<file path="config.mk">
export PLATFORM = asap7
export DESIGN_NAME = ts_pattern_gen
export DESIGN_NICKNAME = d
export VERILOG_FILES = /design/src/rtl/ts_pattern_gen.sv
export SDC_FILE = /design/constraint.sdc
export NUM_CORES = 1
export LEC_CHECK = 0
export BUFFER_PORTS_ARGS = -buffer_cell BUFx2_ASAP7_75t_R
export CAP_MARGIN = 25
export CORE_AREA = 1 1 12.5 12.7
export CORNER = WC
export CTS_CLUSTER_DIAMETER = 40
export DETAILED_ROUTE_END_ITERATION = 8
export DIE_AREA = 0 0 13.5 13.7
export HOLD_SLACK_MARGIN = 12.0
export PLACE_DENSITY = 0.92
export SYNTH_ARGS = -nofsm -noshare
export SYNTH_HDL_FRONTEND = slang
export SYNTH_SLANG_ARGS = --single-unit
</file>
<file path="constraint.sdc">
# times in ps, capacitances in fF
create_clock -name CLK -period 1360 [get_ports CLK]
set_clock_uncertainty 15 [all_clocks]
set_input_delay 68 -clock CLK [delete_from_list [all_inputs] [get_ports CLK]]
set_output_delay 68 -clock CLK [all_outputs]
set_load 1 [all_outputs]
</file>
<file path="src/rtl/ts_pattern_gen.sv">
// MPEG transport-stream test pattern generator: round-robin PIDs, per-PID continuity
// counters, selectable payload, optional RS parity filler and inter-packet gap.
module ts_pattern_gen #(
    parameter int PKT_LEN = 188,
    parameter int N_PID   = 4,
    parameter int GAP     = 0
) (
    input  logic        CLK,
    input  logic        RST,
    input  logic        EN,
    input  logic [12:0] PID_BASE,
    input  logic [1:0]  MODE,
    output logic [7:0]  DATA,
    output logic        D_CLK,
    output logic        D_VALID,
    output logic        P_SYNC,
    output logic [15:0] PKT_CNT
);

    typedef enum logic [2:0] {S_IDLE, S_HDR, S_PAY, S_PAR, S_GAP} state_t;

    localparam logic [7:0] LAST_IDX  = 8'(PKT_LEN - 1);
    localparam logic [7:0] GAP_LAST  = (GAP == 0) ? 8'd0 : 8'(GAP - 1);
    localparam logic [2:0] SLOT_LAST = 3'(N_PID - 1);

    state_t      state, state_nxt, after_pkt;
    logic [7:0]  idx, idx_nxt;
    logic [7:0]  gap_cnt, gap_cnt_nxt;
    logic [2:0]  slot;
    logic [3:0]  cc [8];
    logic [12:0] base_lat;
    logic [1:0]  mode_lat;
    logic [14:0] lfsr;
    logic [12:0] pid;
    logic [7:0]  data_nxt;
    logic        valid_nxt, sync_nxt, lfsr_step;
    logic        pkt_end, done_p1;

    assign D_CLK   = CLK;
    assign pid     = base_lat + {10'd0, slot};
    assign pkt_end = ((state == S_PAY) || (state == S_PAR)) && (idx == LAST_IDX);

    always_comb begin
        after_pkt = EN ? S_HDR : S_IDLE;
        if (GAP != 0) after_pkt = S_GAP;
    end

    always_ff @(posedge CLK or negedge RST) begin
        if (!RST) begin
            state   <= S_IDLE;
            idx     <= 8'd0;
            gap_cnt <= 8'd0;
        end else begin
            state   <= state_nxt;
            idx     <= idx_nxt;
            gap_cnt <= gap_cnt_nxt;
        end
    end

    always_comb begin
        state_nxt   = state;
        idx_nxt     = idx;
        gap_cnt_nxt = gap_cnt;
        data_nxt    = 8'h00;
        valid_nxt   = 1'b0;
        sync_nxt    = 1'b0;
        lfsr_step   = 1'b0;
        case (state)
            S_IDLE: begin
                if (EN) begin
                    state_nxt = S_HDR;
                    idx_nxt   = 8'd0;
                end
            end
            S_HDR: begin
                valid_nxt = 1'b1;
                idx_nxt   = idx + 8'd1;
                case (idx[1:0])
                    2'd0: begin
                        data_nxt = 8'h47;
                        sync_nxt = 1'b1;
                    end
                    2'd1: data_nxt = {3'b000, pid[12:8]};
                    2'd2: data_nxt = pid[7:0];
                    default: begin
                        data_nxt  = {4'h1, cc[slot]};
                        state_nxt = S_PAY;
                    end
                endcase
            end
            S_PAY: begin
                valid_nxt = 1'b1;
                idx_nxt   = idx + 8'd1;
                case (mode_lat)
                    2'd0: data_nxt = pid[7:0];
                    2'd1: data_nxt = idx - 8'd4;
                    2'd2: begin
                        data_nxt  = lfsr[7:0];
                        lfsr_step = 1'b1;
                    end
                    default: data_nxt = 8'hFF;
                endcase
                if (idx == LAST_IDX) begin
                    state_nxt   = after_pkt;
                    idx_nxt     = 8'd0;
                    gap_cnt_nxt = 8'd0;
                end else if (idx == 8'd187) begin
                    state_nxt = S_PAR;
                end
            end
            S_PAR: begin
                idx_nxt = idx + 8'd1;
                if (idx == LAST_IDX) begin
                    state_nxt   = after_pkt;
                    idx_nxt     = 8'd0;
                    gap_cnt_nxt = 8'd0;
                end
            end
            S_GAP: begin
                gap_cnt_nxt = gap_cnt + 8'd1;
                if (gap_cnt == GAP_LAST) begin
                    state_nxt = EN ? S_HDR : S_IDLE;
                    idx_nxt   = 8'd0;
                end
            end
            default: state_nxt = S_IDLE;
        endcase
    end

    // output register stage; packet bookkeeping trails the last byte by one cycle
    always_ff @(posedge CLK or negedge RST) begin
        if (!RST) begin
            DATA     <= 8'h00;
            D_VALID  <= 1'b0;
            P_SYNC   <= 1'b0;
            PKT_CNT  <= 16'd0;
            slot     <= 3'd0;
            lfsr     <= 15'h7FFF;
            base_lat <= 13'd0;
            mode_lat <= 2'd0;
            done_p1  <= 1'b0;
            for (int i = 0; i < 8; i++) cc[i] <= 4'h0;
        end else begin
            DATA    <= data_nxt;
            D_VALID <= valid_nxt;
            P_SYNC  <= sync_nxt;
            done_p1 <= pkt_end;
            if ((state == S_HDR) && (idx == 8'd0)) begin
                base_lat <= PID_BASE;
                mode_lat <= MODE;
            end
            if (lfsr_step) lfsr <= {lfsr[13:0], lfsr[14] ^ lfsr[13]};
            if (done_p1) begin
                PKT_CNT  <= PKT_CNT + 16'd1;
                cc[slot] <= cc[slot] + 4'd1;
                slot     <= (slot == SLOT_LAST) ? 3'd0 : slot + 3'd1;
            end
        end
    end

endmodule

</file>
## Yosys cells after proc, flatten, opt, wreduce, memory -nomap -nowiden

Cells that the tools add are included.

- Register bits: 111
- Output and inout bits: 27
- Word-level logic and storage cells: 89
- Input port bits: 18

- $add $sub $neg: 7
- Bitwise logic cells: 2
- Reduce and logical (&&, ||, !) cells: 17
- Equal/unequal tests: 14
- Multiplexer cells: 27
- $lt $le $gt $ge: 2

Operators with widths:

| operator | count |
|---|---|
| $pmux 8 s3 | 2 |
| $bwmux 32 | 1 |
| $mux 8 | 4 |
| $pmux 8 s2 | 2 |
| $pmux 8 s4 | 1 |
| $add 16x1->16 const B | 1 |
| $add 8x1->8 const B | 2 |
| $logic_not 8->1 | 2 |
| $mux 3 | 5 |
| $add 13x3->13 | 1 |
| $bmux 4 s3 | 1 |
| $demux 4 s3 | 1 |
| $mux 4 | 3 |
| $pmux 3 s4 | 1 |
| $eq 3x2->1 const B | 3 |
| $eq 8x8->1 const B | 1 |
| $sub 8x3->8 const B | 1 |
| $mux 1 | 6 |
| $ne 2x2->1 const B | 3 |
| $add 4x1->4 const B | 1 |
| $eq 2x1->1 const B | 2 |
| $eq 2x2->1 const B | 2 |
| $ge 4x4->1 const B | 1 |
| $logic_not 2->1 | 2 |
| 17 further kinds | 20 |

## Depth between registers and ports, before layout

Gate-level depths: netlist of the first run.

- Depth in word-level cells: 6
- Depth in mapped cells: 9
- Mapped depth without buffers: 7

==> flow_results.xml, run 1 <==
<?xml version="1.0" encoding="UTF-8"?>
<metrics>
  <group name="synthesis">
    <metric name="post-synth-top-count-cell" unit="">DFFASRHQNx1_ASAP7_75t_R</metric>
    <metric name="ranking_of_synthesized_cells_by_area" unit="">DFFASRHQNx1_ASAP7_75t_R 47%, NAND2x1_ASAP7_75t_R 5.5%, XNOR2x2_ASAP7_75t_R 4.3%</metric>
    <metric name="syn-instance-count" unit="">564</metric>
    <metric name="synthesis.yosys.warnings" unit="">1</metric>
    <metric name="ys.flop_type" unit="">DFFASRHQNx1_ASAP7_75t_R</metric>
    <metric name="netlist_top_cells_count" unit="">102 x DFFASRHQNx1_ASAP7_75t_R, 60 x INVx1_ASAP7_75t_R, 52 x NAND2x1_ASAP7_75t_R, 38 x BUFx2_ASAP7_75t_R, 37 x AND2x2_ASAP7_75t_R</metric>
    <metric name="synthesized_area" unit="µm²">82.4</metric>
    <metric name="async_flop_share" unit="%">100</metric>
    <metric name="yosysSeqAreaShare" unit="%">46.9</metric>
    <metric name="postSynthAreaPerCell" unit="µm²">0.146</metric>
    <metric name="number_of_storage_elements_in_the_synthesis_netlist" unit="">102</metric>
    <metric name="synthDominantCellAreaShare" unit="%">46.9</metric>
    <metric name="synth_cell_types" unit="">34</metric>
    <metric name="cell_taking_the_most_area_after_synthesis" unit="">DFFASRHQNx1_ASAP7_75t_R</metric>
  </group>
  <group name="final_layout">
    <metric name="layout_filler_cell_count" unit="">605</metric>
    <metric name="num_antenna_cells" unit="">0</metric>
    <metric name="area_growth_syn_to_layout" unit="%">14.1</metric>
    <metric name="fin_nets" unit="">736</metric>
    <metric name="finalNonFillerCells" unit="">808</metric>
    <metric name="layout-drive-gt1-share" unit="%">32.0</metric>
    <metric name="postLayoutCellArea" unit="µm²">94.1</metric>
  </group>
  <group name="worst_setup_path">
    <metric name="register_to_register_path_depth" unit="">7</metric>
    <metric name="required" unit="ps">1277</metric>
    <metric name="critPathLaunch" unit="">CLK</metric>
    <metric name="worst_r2r_endpoint" unit="">cc[6]$_DFFE_PN0P_</metric>
    <metric name="critical_path_peak_fanout" unit="">16</metric>
    <metric name="cp_cell_sequence" unit="">BUFx4, BUFx4, BUFx2</metric>
    <metric name="cp_slowest_stage_delay" unit="ps">59</metric>
    <metric name="endpoint" unit="">D_CLK</metric>
    <metric name="criticalPathCategory" unit="">clk2out</metric>
    <metric name="reg2reg_slack" unit="ps">638</metric>
    <metric name="worst_setup_path_start_kind" unit="">clock port</metric>
    <metric name="timing.critical_path.to_type" unit="">output port</metric>
    <metric name="cp_common_cell" unit="">BUFx4_ASAP7_75t_R</metric>
    <metric name="timing.critical_path.slowest_stage_cell" unit="">BUFx4_ASAP7_75t_R</metric>
    <metric name="crit_arrival" unit="ps">825</metric>
    <metric name="rr_startpoint" unit="">slot[0]$_DFFE_PN0P_</metric>
  </group>
  <group name="detailed_routing">
    <metric name="drt-wirelength-per-cell" unit="µm">1.81</metric>
    <metric name="detail-route-antenna-nets" unit="">0</metric>
    <metric name="viasPerCell" unit="">6.96</metric>
    <metric name="drcViolationCount" unit="">0</metric>
    <metric name="first_pass_iters" unit="">4</metric>
    <metric name="detailedRoute.firstIterationViolations" unit="">114</metric>
    <metric name="detailroute.via_count" unit="">5620</metric>
    <metric name="route.final.wire_length" unit="mm">1.46</metric>
  </group>
  <group name="placed_design">
    <metric name="gp_congestion" unit="">0.577</metric>
    <metric name="dpl_cell_area" unit="µm²">89.9</metric>
    <metric name="portBuffers" unit="">44</metric>
    <metric name="placed_cells" unit="">758</metric>
    <metric name="dpl_worst_slack" unit="ps">572</metric>
    <metric name="dp_hpwl" unit="mm">1.05</metric>
  </group>
  <group name="floorplanning">
    <metric name="initial_core_util" unit="%">62.0</metric>
    <metric name="io_pins" unit="">45</metric>
    <metric name="floorplan.die_area" unit="µm²">185</metric>
    <metric name="die_h" unit="µm">13.7</metric>
    <metric name="die_w" unit="µm">13.5</metric>
    <metric name="fp-row-count" unit="">43</metric>
    <metric name="core_area" unit="µm²">133</metric>
  </group>
  <group name="global_route">
    <metric name="grt.overflow.total" unit="">0</metric>
    <metric name="number_of_global_route_vias_before_repair" unit="">5207</metric>
    <metric name="groute.usage.overall" unit="%">10.1</metric>
    <metric name="grt_max_degree" unit="">58</metric>
    <metric name="grt_first_pass_wirelength" unit="mm">2.48</metric>
  </group>
  <group name="timing">
    <metric name="report.final.hold_viol_count" unit="">0</metric>
    <metric name="final.setup.tns" unit="ps">0</metric>
    <metric name="setup_viol_count_final" unit="">0</metric>
    <metric name="timing.max_slew.rel_slack" unit="%">26.5</metric>
    <metric name="rsz0062_at_grt" unit="">false</metric>
    <metric name="tightestPinTransition" unit="ps">235</metric>
    <metric name="final_max_slew_viols" unit="">0</metric>
    <metric name="fin_ws" unit="ps">452</metric>
  </group>
  <group name="clock_tree">
    <metric name="ctsLongestPathBuffers" unit="">2</metric>
    <metric name="cts.repair.resized" unit="">0</metric>
    <metric name="worst_setup_hold_path_clk_slew" unit="ps">45</metric>
    <metric name="cts_root_buf" unit="">BUFx4_ASAP7_75t_R</metric>
    <metric name="worst_skew_pair.late_latency" unit="ps">99</metric>
    <metric name="depth_of_the_cts_h_tree" unit="">3</metric>
    <metric name="cts_buffers" unit="">9</metric>
    <metric name="tritoncts" unit="">done</metric>
  </group>
  <group name="power_and_ir_drop">
    <metric name="vdd_ir_drop_max" unit="mV">0.848</metric>
    <metric name="power.density" unit="nW/µm²">1180</metric>
    <metric name="power_leakage" unit="nW">1010</metric>
  </group>
  <group name="run_status">
    <metric name="outcome" unit="">finished clean</metric>
  </group>
  <group name="job">
    <metric name="cap_viol_max_count" unit="">0</metric>
  </group>
  <group name="min_path">
    <metric name="worstHoldPathType" unit="">in2reg</metric>
  </group>
</metrics>
[sequential cells by signal, summed over array words and instances (netlist names)]
signal and cells:
cc 32, PKT_CNT 16, lfsr 15, base_lat 13
DATA 8, idx 8, slot 3, mode_lat 2
state 2, D_VALID 1, P_SYNC 1, done_p1 1
[logic make-up after synthesis]
family / after synthesis / share of synthesized area (%)
adders and majority gates: 1 / 0.248
other: 1 / 0.0531
AOI/OAI and AO/OA: 126 / 17.5
and+or+nand+nor: 200 / 21.9
buffers and inverters: 100 / 6.76
xor gates and xnor gates: 34 / 6.63
DFF: 102 / 46.9
[layout make-up]
type | count | area (µm²) | share of cell area [%]
Timing Repair Buffer | 80 | 5.88 | 6.25
Tie cell | 102 | 4.46 | 4.74
Clock buffer | 13 | 1.47 | 1.57
Clock inverter | 4 | 0.321 | 0.341
Sequential cell | 102 | 38.7 | 41.1
Inverter | 60 | 2.62 | 2.79
Tap cell | 86 | 2.51 | 2.67
Multi-Input combinational cell | 361 | 38.1 | 40.5
[placed cells by master, fill, tap and decap left out, drive strengths merged, types with 30 or more instances in the layout]
cell type / count
OA21: 30
NAND2: 52
NOR2: 33
INV: 64
AO21: 30
BUF: 93
AND2: 37
TIEHI: 102
DFFASRHQN: 102
[metal layers]
layer	track usage (%)	routed length (µm)
M2	24.4	501
M3	19.8	743
M4	2.98	189
M5	2.65	28
M6	0	0
M7	0	0
[power breakdown]
| part | leakage [nW] | total [mW] | switching (mW) | internal, mW |
|---|---|---|---|---|
| clock | 30.2 | 0.0391 | 0.0227 | 0.0164 |
| sequential | 223 | 0.0557 | 0.00376 | 0.0517 |
| combinational | 756 | 0.0165 | 0.00771 | 0.00804 |
| total | 1010 | 0.111 | 0.0342 | 0.0761 |
[critical path, delay by kind of cell]
family                 cells  cell delay, ps
buffers and inverters      3             143
[stage by stage]
stage | total power, mW | utilization, % | hold WS, ps
floorplan | 0.0692 | - | 10.2
global route | 0.115 | 70.8 | 23.1
CTS | 0.111 | 70.8 | 26.3
global placement | 0.0726 | 67.6 | 66.1
detailed placement | 0.0730 | 67.6 | 67.8
finish | 0.111 | 70.8 | 28.7
[how the worst min path moves through the flow]
stage,startpoint,endpoint,slack [ps],cells past startpoint
3_5_place_dp,lfsr[12]$_DFFE_PN1P_,lfsr[13]$_DFFE_PN1P_,68,1
3_3_place_gp,lfsr[10]$_DFFE_PN1P_,lfsr[11]$_DFFE_PN1P_,66,1
5_1_grt,MODE[1],mode_lat[1]$_DFFE_PN0P_,23,4
6_report,MODE[1],mode_lat[1]$_DFFE_PN0P_,29,4
2_1_floorplan,RST,lfsr[0]$_DFFE_PN1P_,10,0
4_1_cts,PID_BASE[5],base_lat[5]$_DFFE_PN0P_,26,4
[repair_timing]
item,in CTS,in global routing
endpoints found under the hold margin,73,0
hold buffers,34,0
setup buffers,0,0
Power figures use the tool's default switching activity.
==> inputs of run 2 (changes only) <==
Settings changed: ABC_AREA set to 1, CORE_AREA 1 1 12.5 12.7 to 1 1 13.7 13.9, DIE_AREA 0 0 13.5 13.7 to 0 0 14.7 14.9, PLACE_DENSITY 0.92 to 0.85.
Clock period 1360 ps to 770 ps, I/O delays scaled along.
==> run 2 against run 1 <==
Net effect: area after synthesis grew 5.2%; first-iteration DRC count shrank 20%; critical endpoint is now cc[27]$_DFFE_PN0P_; sequential power grew to 2.8 times the previous value; wire length grew 7.2%; cell area grew 6.3%; core utilization shrank 8.4 points; synthesized cell count grew 11%; largest power group is now combinational cells; via count grew 4.1%; clock power grew 64%; cell count grew 13%; global-route usage shrank 0.83 points; die area grew 18%.
==> flow_results.xml, run 2 <==
<?xml version="1.0" encoding="UTF-8"?>
<metrics>
  <group name="worst_setup_path">
    <metric name="timing.critical_path.to_type" unit="">flip-flop</metric>
    <metric name="cp_cell_sequence" unit="">BUFx3, INVx8, NAND2x1, NAND3x1, AOI21x1, NOR2x1, NOR2x1, INVx1, OAI21x1, NAND2x2, AOI21x1</metric>
    <metric name="required" unit="ps">821</metric>
    <metric name="criticalPathCategory" unit="">reg2reg</metric>
    <metric name="worst_setup_path_start_kind" unit="">flip-flop</metric>
    <metric name="cp_slowest_stage_delay" unit="ps">88</metric>
    <metric name="timing.critical_path.slowest_stage_cell" unit="">DFFASRHQNx1_ASAP7_75t_R</metric>
    <metric name="critical_path_peak_fanout" unit="">24</metric>
    <metric name="crit_arrival" unit="ps">644</metric>
  </group>
  <group name="floorplanning">
    <metric name="die_h" unit="µm">14.9</metric>
    <metric name="die_w" unit="µm">14.7</metric>
    <metric name="initial_core_util" unit="%">54.0</metric>
    <metric name="io_pins" unit="">45</metric>
    <metric name="core_area" unit="µm²">160</metric>
    <metric name="fp-row-count" unit="">47</metric>
    <metric name="floorplan.die_area" unit="µm²">219</metric>
  </group>
  <group name="detailed_routing">
    <metric name="detail-route-antenna-nets" unit="">0</metric>
    <metric name="drcViolationCount" unit="">0</metric>
    <metric name="route.final.wire_length" unit="mm">1.57</metric>
    <metric name="viasPerCell" unit="">6.44</metric>
    <metric name="drt-wirelength-per-cell" unit="µm">1.72</metric>
    <metric name="detailroute.via_count" unit="">5853</metric>
    <metric name="detailedRoute.firstIterationViolations" unit="">91</metric>
    <metric name="first_pass_iters" unit="">4</metric>
  </group>
  <group name="final_layout">
    <metric name="fin_nets" unit="">829</metric>
    <metric name="reg_top3" unit="">cc (32), PKT_CNT (16), lfsr (15)</metric>
    <metric name="area_growth_syn_to_layout" unit="%">15.4</metric>
    <metric name="finalNonFillerCells" unit="">909</metric>
    <metric name="layout.cells.most_common_list" unit="">102 x DFFASRHQNx1_ASAP7_75t_R, 102 x TIEHIx1_ASAP7_75t_R, 97 x BUFx2_ASAP7_75t_R, 89 x INVx1_ASAP7_75t_R, 89 x NOR2x1_ASAP7_75t_R</metric>
    <metric name="largest-register" unit="">cc</metric>
    <metric name="layout-drive-gt1-share" unit="%">26.0</metric>
    <metric name="max_reg_flops" unit="">32</metric>
    <metric name="num_antenna_cells" unit="">0</metric>
    <metric name="postLayoutCellArea" unit="µm²">100</metric>
  </group>
  <group name="synthesis">
    <metric name="ranking_of_synthesized_cells_by_area" unit="">DFFASRHQNx1_ASAP7_75t_R 45%, NOR2x1_ASAP7_75t_R 9.0%, NAND2x1_ASAP7_75t_R 6.6%</metric>
    <metric name="syn-instance-count" unit="">627</metric>
    <metric name="synth_cell_types" unit="">35</metric>
    <metric name="ys.flop_type" unit="">DFFASRHQNx1_ASAP7_75t_R</metric>
    <metric name="post-synth-top-count-cell" unit="">DFFASRHQNx1_ASAP7_75t_R</metric>
    <metric name="synthesized_area" unit="µm²">86.7</metric>
    <metric name="synthDominantCellAreaShare" unit="%">44.6</metric>
    <metric name="number_of_storage_elements_in_the_synthesis_netlist" unit="">102</metric>
    <metric name="netlist_top_cells_count" unit="">102 x DFFASRHQNx1_ASAP7_75t_R, 89 x INVx1_ASAP7_75t_R, 89 x NOR2x1_ASAP7_75t_R, 65 x NAND2x1_ASAP7_75t_R, 43 x AOI21x1_ASAP7_75t_R</metric>
    <metric name="postSynthAreaPerCell" unit="µm²">0.138</metric>
    <metric name="cell_taking_the_most_area_after_synthesis" unit="">DFFASRHQNx1_ASAP7_75t_R</metric>
    <metric name="synthesis.yosys.warnings" unit="">1</metric>
    <metric name="yosysSeqAreaShare" unit="%">44.6</metric>
    <metric name="async_flop_share" unit="%">100</metric>
  </group>
  <group name="timing">
    <metric name="report.final.hold_viol_count" unit="">0</metric>
    <metric name="tightestPinTransition" unit="ps">250</metric>
    <metric name="final.setup.tns" unit="ps">0</metric>
    <metric name="period_share" unit="%">77.0</metric>
    <metric name="period_minus_slack" unit="ps">593</metric>
    <metric name="final_max_slew_viols" unit="">0</metric>
    <metric name="timing.max_slew.rel_slack" unit="%">21.8</metric>
    <metric name="worst_hold_slack" unit="ps">18.2</metric>
    <metric name="rsz0062_at_grt" unit="">false</metric>
    <metric name="highest_clock_rate" unit="MHz">1690</metric>
    <metric name="setup_viol_count_final" unit="">0</metric>
  </group>
  <group name="job">
    <metric name="cap_viol_max_count" unit="">0</metric>
  </group>
  <group name="power_and_ir_drop">
    <metric name="netSwitchingPower" unit="mW">0.162</metric>
    <metric name="pwr-share-clk" unit="%">16.0</metric>
    <metric name="power.combinational.fraction" unit="%">44.6</metric>
    <metric name="swShare" unit="%">40.4</metric>
    <metric name="pwr-share-seq" unit="%">39.4</metric>
    <metric name="power_leakage" unit="nW">993</metric>
    <metric name="power.total" unit="mW">0.402</metric>
    <metric name="power.density" unit="nW/µm²">4020</metric>
    <metric name="vdd_ir_drop_max" unit="mV">1.96</metric>
    <metric name="power.internal" unit="mW">0.239</metric>
  </group>
  <group name="clock_tree">
    <metric name="depth_of_the_cts_h_tree" unit="">3</metric>
    <metric name="cts_root_buf" unit="">BUFx4_ASAP7_75t_R</metric>
    <metric name="cts_buffers" unit="">9</metric>
    <metric name="worst_setup_hold_path_clk_slew" unit="ps">45</metric>
    <metric name="tritoncts" unit="">done</metric>
    <metric name="worst_skew_pair.late_latency" unit="ps">100</metric>
    <metric name="ctsLongestPathBuffers" unit="">2</metric>
  </group>
  <group name="global_route">
    <metric name="grt_first_pass_wirelength" unit="mm">2.65</metric>
    <metric name="number_of_global_route_vias_before_repair" unit="">5543</metric>
    <metric name="grt_max_degree" unit="">53</metric>
    <metric name="grt.overflow.total" unit="">0</metric>
    <metric name="groute.usage.overall" unit="%">9.26</metric>
  </group>
  <group name="min_path">
    <metric name="worstHoldPathType" unit="">in2async</metric>
  </group>
  <group name="placed_design">
    <metric name="portBuffers" unit="">44</metric>
    <metric name="gp_congestion" unit="">0.572</metric>
    <metric name="placed_cells" unit="">841</metric>
    <metric name="dpl_cell_area" unit="µm²">94.6</metric>
    <metric name="dp_hpwl" unit="mm">1.14</metric>
  </group>
  <group name="run_status">
    <metric name="outcome" unit="">finished clean</metric>
  </group>
</metrics>
[run 2: cell types whose count changed after synthesis, sizes merged, moves of 11 or more]
cell   change
NOR2      +57
AND2      -16
OAI21     +13
NAND2     +14
AOI21     +29
OA211     -13
OR3       -17
OR2       -13
INV       +33
OR4       -11
XNOR2     -17
[run 2: timing repair]
item / 4_1_cts / 5_1_grt
endpoints found under the hold margin: 67 / 0
hold buffers: 52 / 0
setup buffers: 0 / 0
[run 2: critical path, delay by kind of cell, from the launching register on]
family,cells,cell delay (ps)
buffers and inverters,3,157
AO/OA/AOI/OAI,3,76
AND/OR/NAND/NOR,5,214
flip-flops,1,88
[run 2: layer usage]
| metal | track usage, % | wire, µm | vias to the layer above |
|---|---|---|---|
| M7 | 0 | 0 | - |
| M5 | 2.36 | 28 | 2 |
| M1 | - | - | 2229 |
| M4 | 2.39 | 158 | 25 |
| M6 | 0 | 1 | 0 |
| M3 | 19.5 | 833 | 371 |
| M2 | 20.9 | 546 | 3226 |
[run 2: kinds of logic (layout without fill, tap and decap cells)]
| kind of cell | count (synthesis) | after routing | share of synthesized area (%) |
|---|---|---|---|
| and+or+nand+nor | 219 | 219 | 23.3 |
| AOI/OAI and AO/OA | 158 | 158 | 19.5 |
| xor gates and xnor gates | 22 | 22 | 4.09 |
| adders and majority gates | 1 | 1 | 0.236 |
| buffers and inverters | 124 | 211 | 8.23 |
| other | 1 | 102 | 0.0505 |
| DFF | 102 | 102 | 44.6 |
[run 2: final timing paths]
path | from | to | slack, ps | depth (start not counted)
max | slot[0]$_DFFE_PN0P_ | cc[27]$_DFFE_PN0P_ | 177 | 11
min reg2reg | lfsr[12]$_DFFE_PN1P_ | lfsr[12]$_DFFE_PN1P_ | 68 | 1
max in group asynchronous | RST | idx[6]$_DFFE_PN0P_ | 603 | 5
max reg2reg | slot[0]$_DFFE_PN0P_ | cc[27]$_DFFE_PN0P_ | 177 | 11
min | RST | cc[6]$_DFFE_PN0P_ | 18 | 5
min in group CLK | EN | idx[0]$_DFFE_PN0P_ | 19 | 5
[run 2: power groups by stage]
stage	sequential (mW)	clock (mW)	combinational, mW
after floorplan	0.149	0.00155	0.152
after global placement	0.160	0.00155	0.161
after detailed placement	0.161	0.00155	0.163
after CTS	0.158	0.0649	0.178
after global routing	0.160	0.0690	0.188
final	0.158	0.0641	0.179
[run 2: area by class of cell]
cell class / instances / area, µm²
clock buffers: 10 / 0.991
clock inverters: 7 / 0.583
fillers: 781 / 60.4
inverters: 93 / 4.21
multi-input cells: 400 / 40.8
flip-flops and latches: 102 / 38.7
well taps: 94 / 2.74
tie cells: 102 / 4.46
repair buffers: 101 / 7.51
[run 2: through the flow]
step,worst slack [ps],utilization (%)
detailed placement,191,59.0
finish,177,62.4
global placement,204,59.0
floorplan,300,-
CTS,183,62.4
global route,153,62.4
==> inputs of run 3 (changes only) <==
Settings changed: ABC_AREA 1 to 0, CORE_AREA 1 1 13.7 13.9 to 1 1 13.4 13.6, DIE_AREA 0 0 14.7 14.9 to 0 0 14.4 14.6.
Clock period 770 ps to 510 ps, I/O delays scaled along.
==> run 3 against run 2 <==
Net effect: sequential share of layout area shrank 0.35 points; die area shrank 4.0%; worst setup slack lost 180 ps; core utilization grew 3.3 points; the run now ends with negative setup slack unresolved; wire length grew 1.1%; hold slack gained 2.1 ps; combinational power shrank 73%.
==> flow_results.xml, run 3 (same netlist as run 1, synthesis figures left out) <==
<?xml version="1.0" encoding="UTF-8"?>
<metrics>
  <group name="placed_design">
    <metric name="dpl_worst_slack" unit="ps">-15.3</metric>
    <metric name="dpl_cell_area" unit="µm²">93.3</metric>
    <metric name="portBuffers" unit="">44</metric>
    <metric name="dp_hpwl" unit="mm">1.09</metric>
    <metric name="gp_congestion" unit="">0.572</metric>
  </group>
  <group name="worst_setup_path">
    <metric name="required" unit="ps">565</metric>
    <metric name="crit_arrival" unit="ps">569</metric>
    <metric name="cp_slowest_stage_delay" unit="ps">100</metric>
    <metric name="worst_setup_path_start_kind" unit="">flip-flop</metric>
    <metric name="timing.critical_path.slowest_stage_cell" unit="">DFFASRHQNx1_ASAP7_75t_R</metric>
    <metric name="cp_common_cell" unit="">OR3x1_ASAP7_75t_R</metric>
    <metric name="timing.critical_path.to_type" unit="">flip-flop</metric>
    <metric name="cp_cell_sequence" unit="">OR5x1, OR3x1, OR5x1, OR3x1, OR3x1, XNOR2x2</metric>
    <metric name="criticalPathCategory" unit="">reg2reg</metric>
    <metric name="critical_path_peak_fanout" unit="">4</metric>
  </group>
  <group name="global_route">
    <metric name="grt_max_degree" unit="">63</metric>
    <metric name="grt_first_pass_wirelength" unit="mm">2.60</metric>
    <metric name="grt.overflow.total" unit="">0</metric>
    <metric name="number_of_global_route_vias_before_repair" unit="">5448</metric>
    <metric name="groute.usage.overall" unit="%">9.38</metric>
  </group>
  <group name="power_and_ir_drop">
    <metric name="pwr-share-clk" unit="%">34.9</metric>
    <metric name="pwr-share-seq" unit="%">49.0</metric>
    <metric name="power.combinational.fraction" unit="%">16.1</metric>
    <metric name="netSwitchingPower" unit="mW">0.0938</metric>
    <metric name="vdd_ir_drop_max" unit="mV">1.34</metric>
    <metric name="power.internal" unit="mW">0.205</metric>
    <metric name="power_leakage" unit="nW">1150</metric>
    <metric name="power.density" unit="nW/µm²">2970</metric>
    <metric name="swShare" unit="%">31.3</metric>
  </group>
  <group name="detailed_routing">
    <metric name="viasPerCell" unit="">6.57</metric>
    <metric name="drt-wirelength-per-cell" unit="µm">1.77</metric>
    <metric name="detail-route-antenna-nets" unit="">0</metric>
    <metric name="drcViolationCount" unit="">0</metric>
    <metric name="detailedRoute.firstIterationViolations" unit="">166</metric>
    <metric name="detailroute.via_count" unit="">5889</metric>
    <metric name="routed-wl-m3" unit="µm">820</metric>
    <metric name="route.final.wire_length" unit="mm">1.58</metric>
    <metric name="first_pass_iters" unit="">4</metric>
    <metric name="m4_wirelength" unit="µm">154</metric>
    <metric name="m2_length" unit="µm">570</metric>
  </group>
  <group name="floorplanning">
    <metric name="floorplan.die_area" unit="µm²">210</metric>
    <metric name="fp-row-count" unit="">46</metric>
    <metric name="die_h" unit="µm">14.6</metric>
    <metric name="initial_core_util" unit="%">53.7</metric>
    <metric name="die_w" unit="µm">14.4</metric>
    <metric name="io_pins" unit="">45</metric>
    <metric name="core_area" unit="µm²">154</metric>
  </group>
  <group name="clock_tree">
    <metric name="cts_buffers" unit="">9</metric>
    <metric name="worst_skew_pair.late_latency" unit="ps">97</metric>
    <metric name="tritoncts" unit="">done</metric>
    <metric name="cts_root_buf" unit="">BUFx4_ASAP7_75t_R</metric>
    <metric name="worst_setup_hold_path_clk_slew" unit="ps">44</metric>
    <metric name="ctsLongestPathBuffers" unit="">2</metric>
    <metric name="depth_of_the_cts_h_tree" unit="">3</metric>
  </group>
  <group name="final_layout">
    <metric name="layout.cells.most_common_list" unit="">149 x BUFx2_ASAP7_75t_R, 102 x DFFASRHQNx1_ASAP7_75t_R, 102 x TIEHIx1_ASAP7_75t_R, 59 x INVx1_ASAP7_75t_R, 51 x NAND2x1_ASAP7_75t_R</metric>
    <metric name="layout_filler_cell_count" unit="">721</metric>
    <metric name="layout-drive-gt1-share" unit="%">39.2</metric>
    <metric name="fin_nets" unit="">818</metric>
    <metric name="max_reg_flops" unit="">32</metric>
    <metric name="postLayoutCellArea" unit="µm²">101</metric>
    <metric name="num_antenna_cells" unit="">0</metric>
    <metric name="area_growth_syn_to_layout" unit="%">22.4</metric>
    <metric name="largest-register" unit="">cc</metric>
    <metric name="reg_top3" unit="">cc (32), PKT_CNT (16), lfsr (15)</metric>
    <metric name="leading_cell_type_in_the_layout_fill_and_taps_excluded" unit="">BUFx2_ASAP7_75t_R</metric>
  </group>
  <group name="timing">
    <metric name="rsz0062_at_grt" unit="">true</metric>
    <metric name="fin_ws" unit="ps">-4.05</metric>
    <metric name="period_minus_slack" unit="ps">514</metric>
    <metric name="setup_viol_count_final" unit="">1</metric>
    <metric name="final_max_slew_viols" unit="">0</metric>
    <metric name="timing.max_slew.rel_slack" unit="%">33.1</metric>
    <metric name="highest_clock_rate" unit="MHz">1950</metric>
    <metric name="period_share" unit="%">101</metric>
    <metric name="report.final.hold_viol_count" unit="">0</metric>
    <metric name="tightestPinTransition" unit="ps">214</metric>
  </group>
  <group name="min_path">
    <metric name="worstHoldPathType" unit="">in2async</metric>
  </group>
  <group name="run_status">
    <metric name="failed_checks" unit="">negative setup slack</metric>
    <metric name="outcome" unit="">complete, but fails checks</metric>
  </group>
  <group name="job">
    <metric name="cap_viol_max_count" unit="">0</metric>
  </group>
</metrics>
[run 3: changes by cell type in the layout (fill, tap and decap cells not counted), moves of 15 or more]
cell,before,now
AOI21x1_ASAP7_75t_R,43,14
XNOR2x2_ASAP7_75t_R,5,22
OR3x1_ASAP7_75t_R,6,23
AND2x2_ASAP7_75t_R,21,36
BUFx2_ASAP7_75t_R,97,149
INVx1_ASAP7_75t_R,89,59
NOR2x1_ASAP7_75t_R,89,33
[run 3: critical path: cells and delay by family (launching register included)]
family / cells / cell delay, ps
flops: 1 / 100
simple gates: 5 / 326
xor+xnor: 1 / 46
[run 3: area by class of cell]
class	count	area [µm²]	area share, %
timing repair buffer	162	12.4	12.3
sequential	102	38.7	38.3
clock inverter	4	0.335	0.332
tie	102	4.46	4.42
clock buffer	13	1.44	1.43
multi-input combinational	361	38.2	37.9
inverter	60	2.64	2.62
tap	92	2.68	2.66
[run 3: layer usage]
| metal | global-route usage [%] | part of all wire [%] | vias to the layer above |
|---|---|---|---|
| M7 | 0 | 0 | - |
| M6 | 0 | 0 | 0 |
| M5 | 2.77 | 2.4 | 0 |
| M4 | 1.93 | 9.7 | 38 |
| M3 | 19.8 | 52 | 380 |
| M2 | 21.1 | 36 | 3235 |
| M1 | - | - | 2236 |
[run 3: power groups by stage]
stage               registers [mW]  clock network [mW]  logic, mW
floorplan                    0.150             0.00235     0.0311
global placement             0.151             0.00235     0.0401
detailed placement           0.151             0.00235     0.0407
CTS                          0.147               0.105     0.0475
global route                 0.147               0.111     0.0511
finish                       0.147               0.105     0.0483
[run 3: worst paths after layout]
check / from / endpoint / slack, ps / cells past startpoint
min in group CLK: EN / state[0]$_DFFE_PN0P_ / 24 / 6
hold / removal: RST / PKT_CNT[8]$_DFFE_PN0P_ / 20 / 5
setup / recovery: PKT_CNT[3]$_DFFE_PN0P_ / PKT_CNT[14]$_DFFE_PN0P_ / -4 / 6
setup reg to reg: PKT_CNT[3]$_DFFE_PN0P_ / PKT_CNT[14]$_DFFE_PN0P_ / -4 / 6
hold reg to reg: lfsr[12]$_DFFE_PN1P_ / lfsr[13]$_DFFE_PN1P_ / 66 / 1
max in group asynchronous: RST / lfsr[9]$_DFFE_PN1P_ / 362 / 6
[run 3: timing repair]
action / 4_1_cts / 5_1_grt
setup buffers: 3 / 9
setup endpoints to repair: 4 / 36
endpoints found under the hold margin: 56 / 1
pin swaps: 2 / 3
hold buffers: 66 / 1
[run 3: through the flow]
stage | hold slack (ps) | cells | setup TNS, ps | util [%] | total power [mW]
floorplan | -32.3 | 665 | -138 | - | 0.183
finish | 20.4 | 896 | -4.05 | 65.7 | 0.300
global placement | 31.4 | 801 | -6.35 | 60.7 | 0.193
detailed placement | 31.4 | 801 | -36.0 | 60.7 | 0.194
global route | 17.7 | 896 | -28.1 | 65.7 | 0.310
CTS | 13.7 | 886 | -0.675 | 65.2 | 0.300
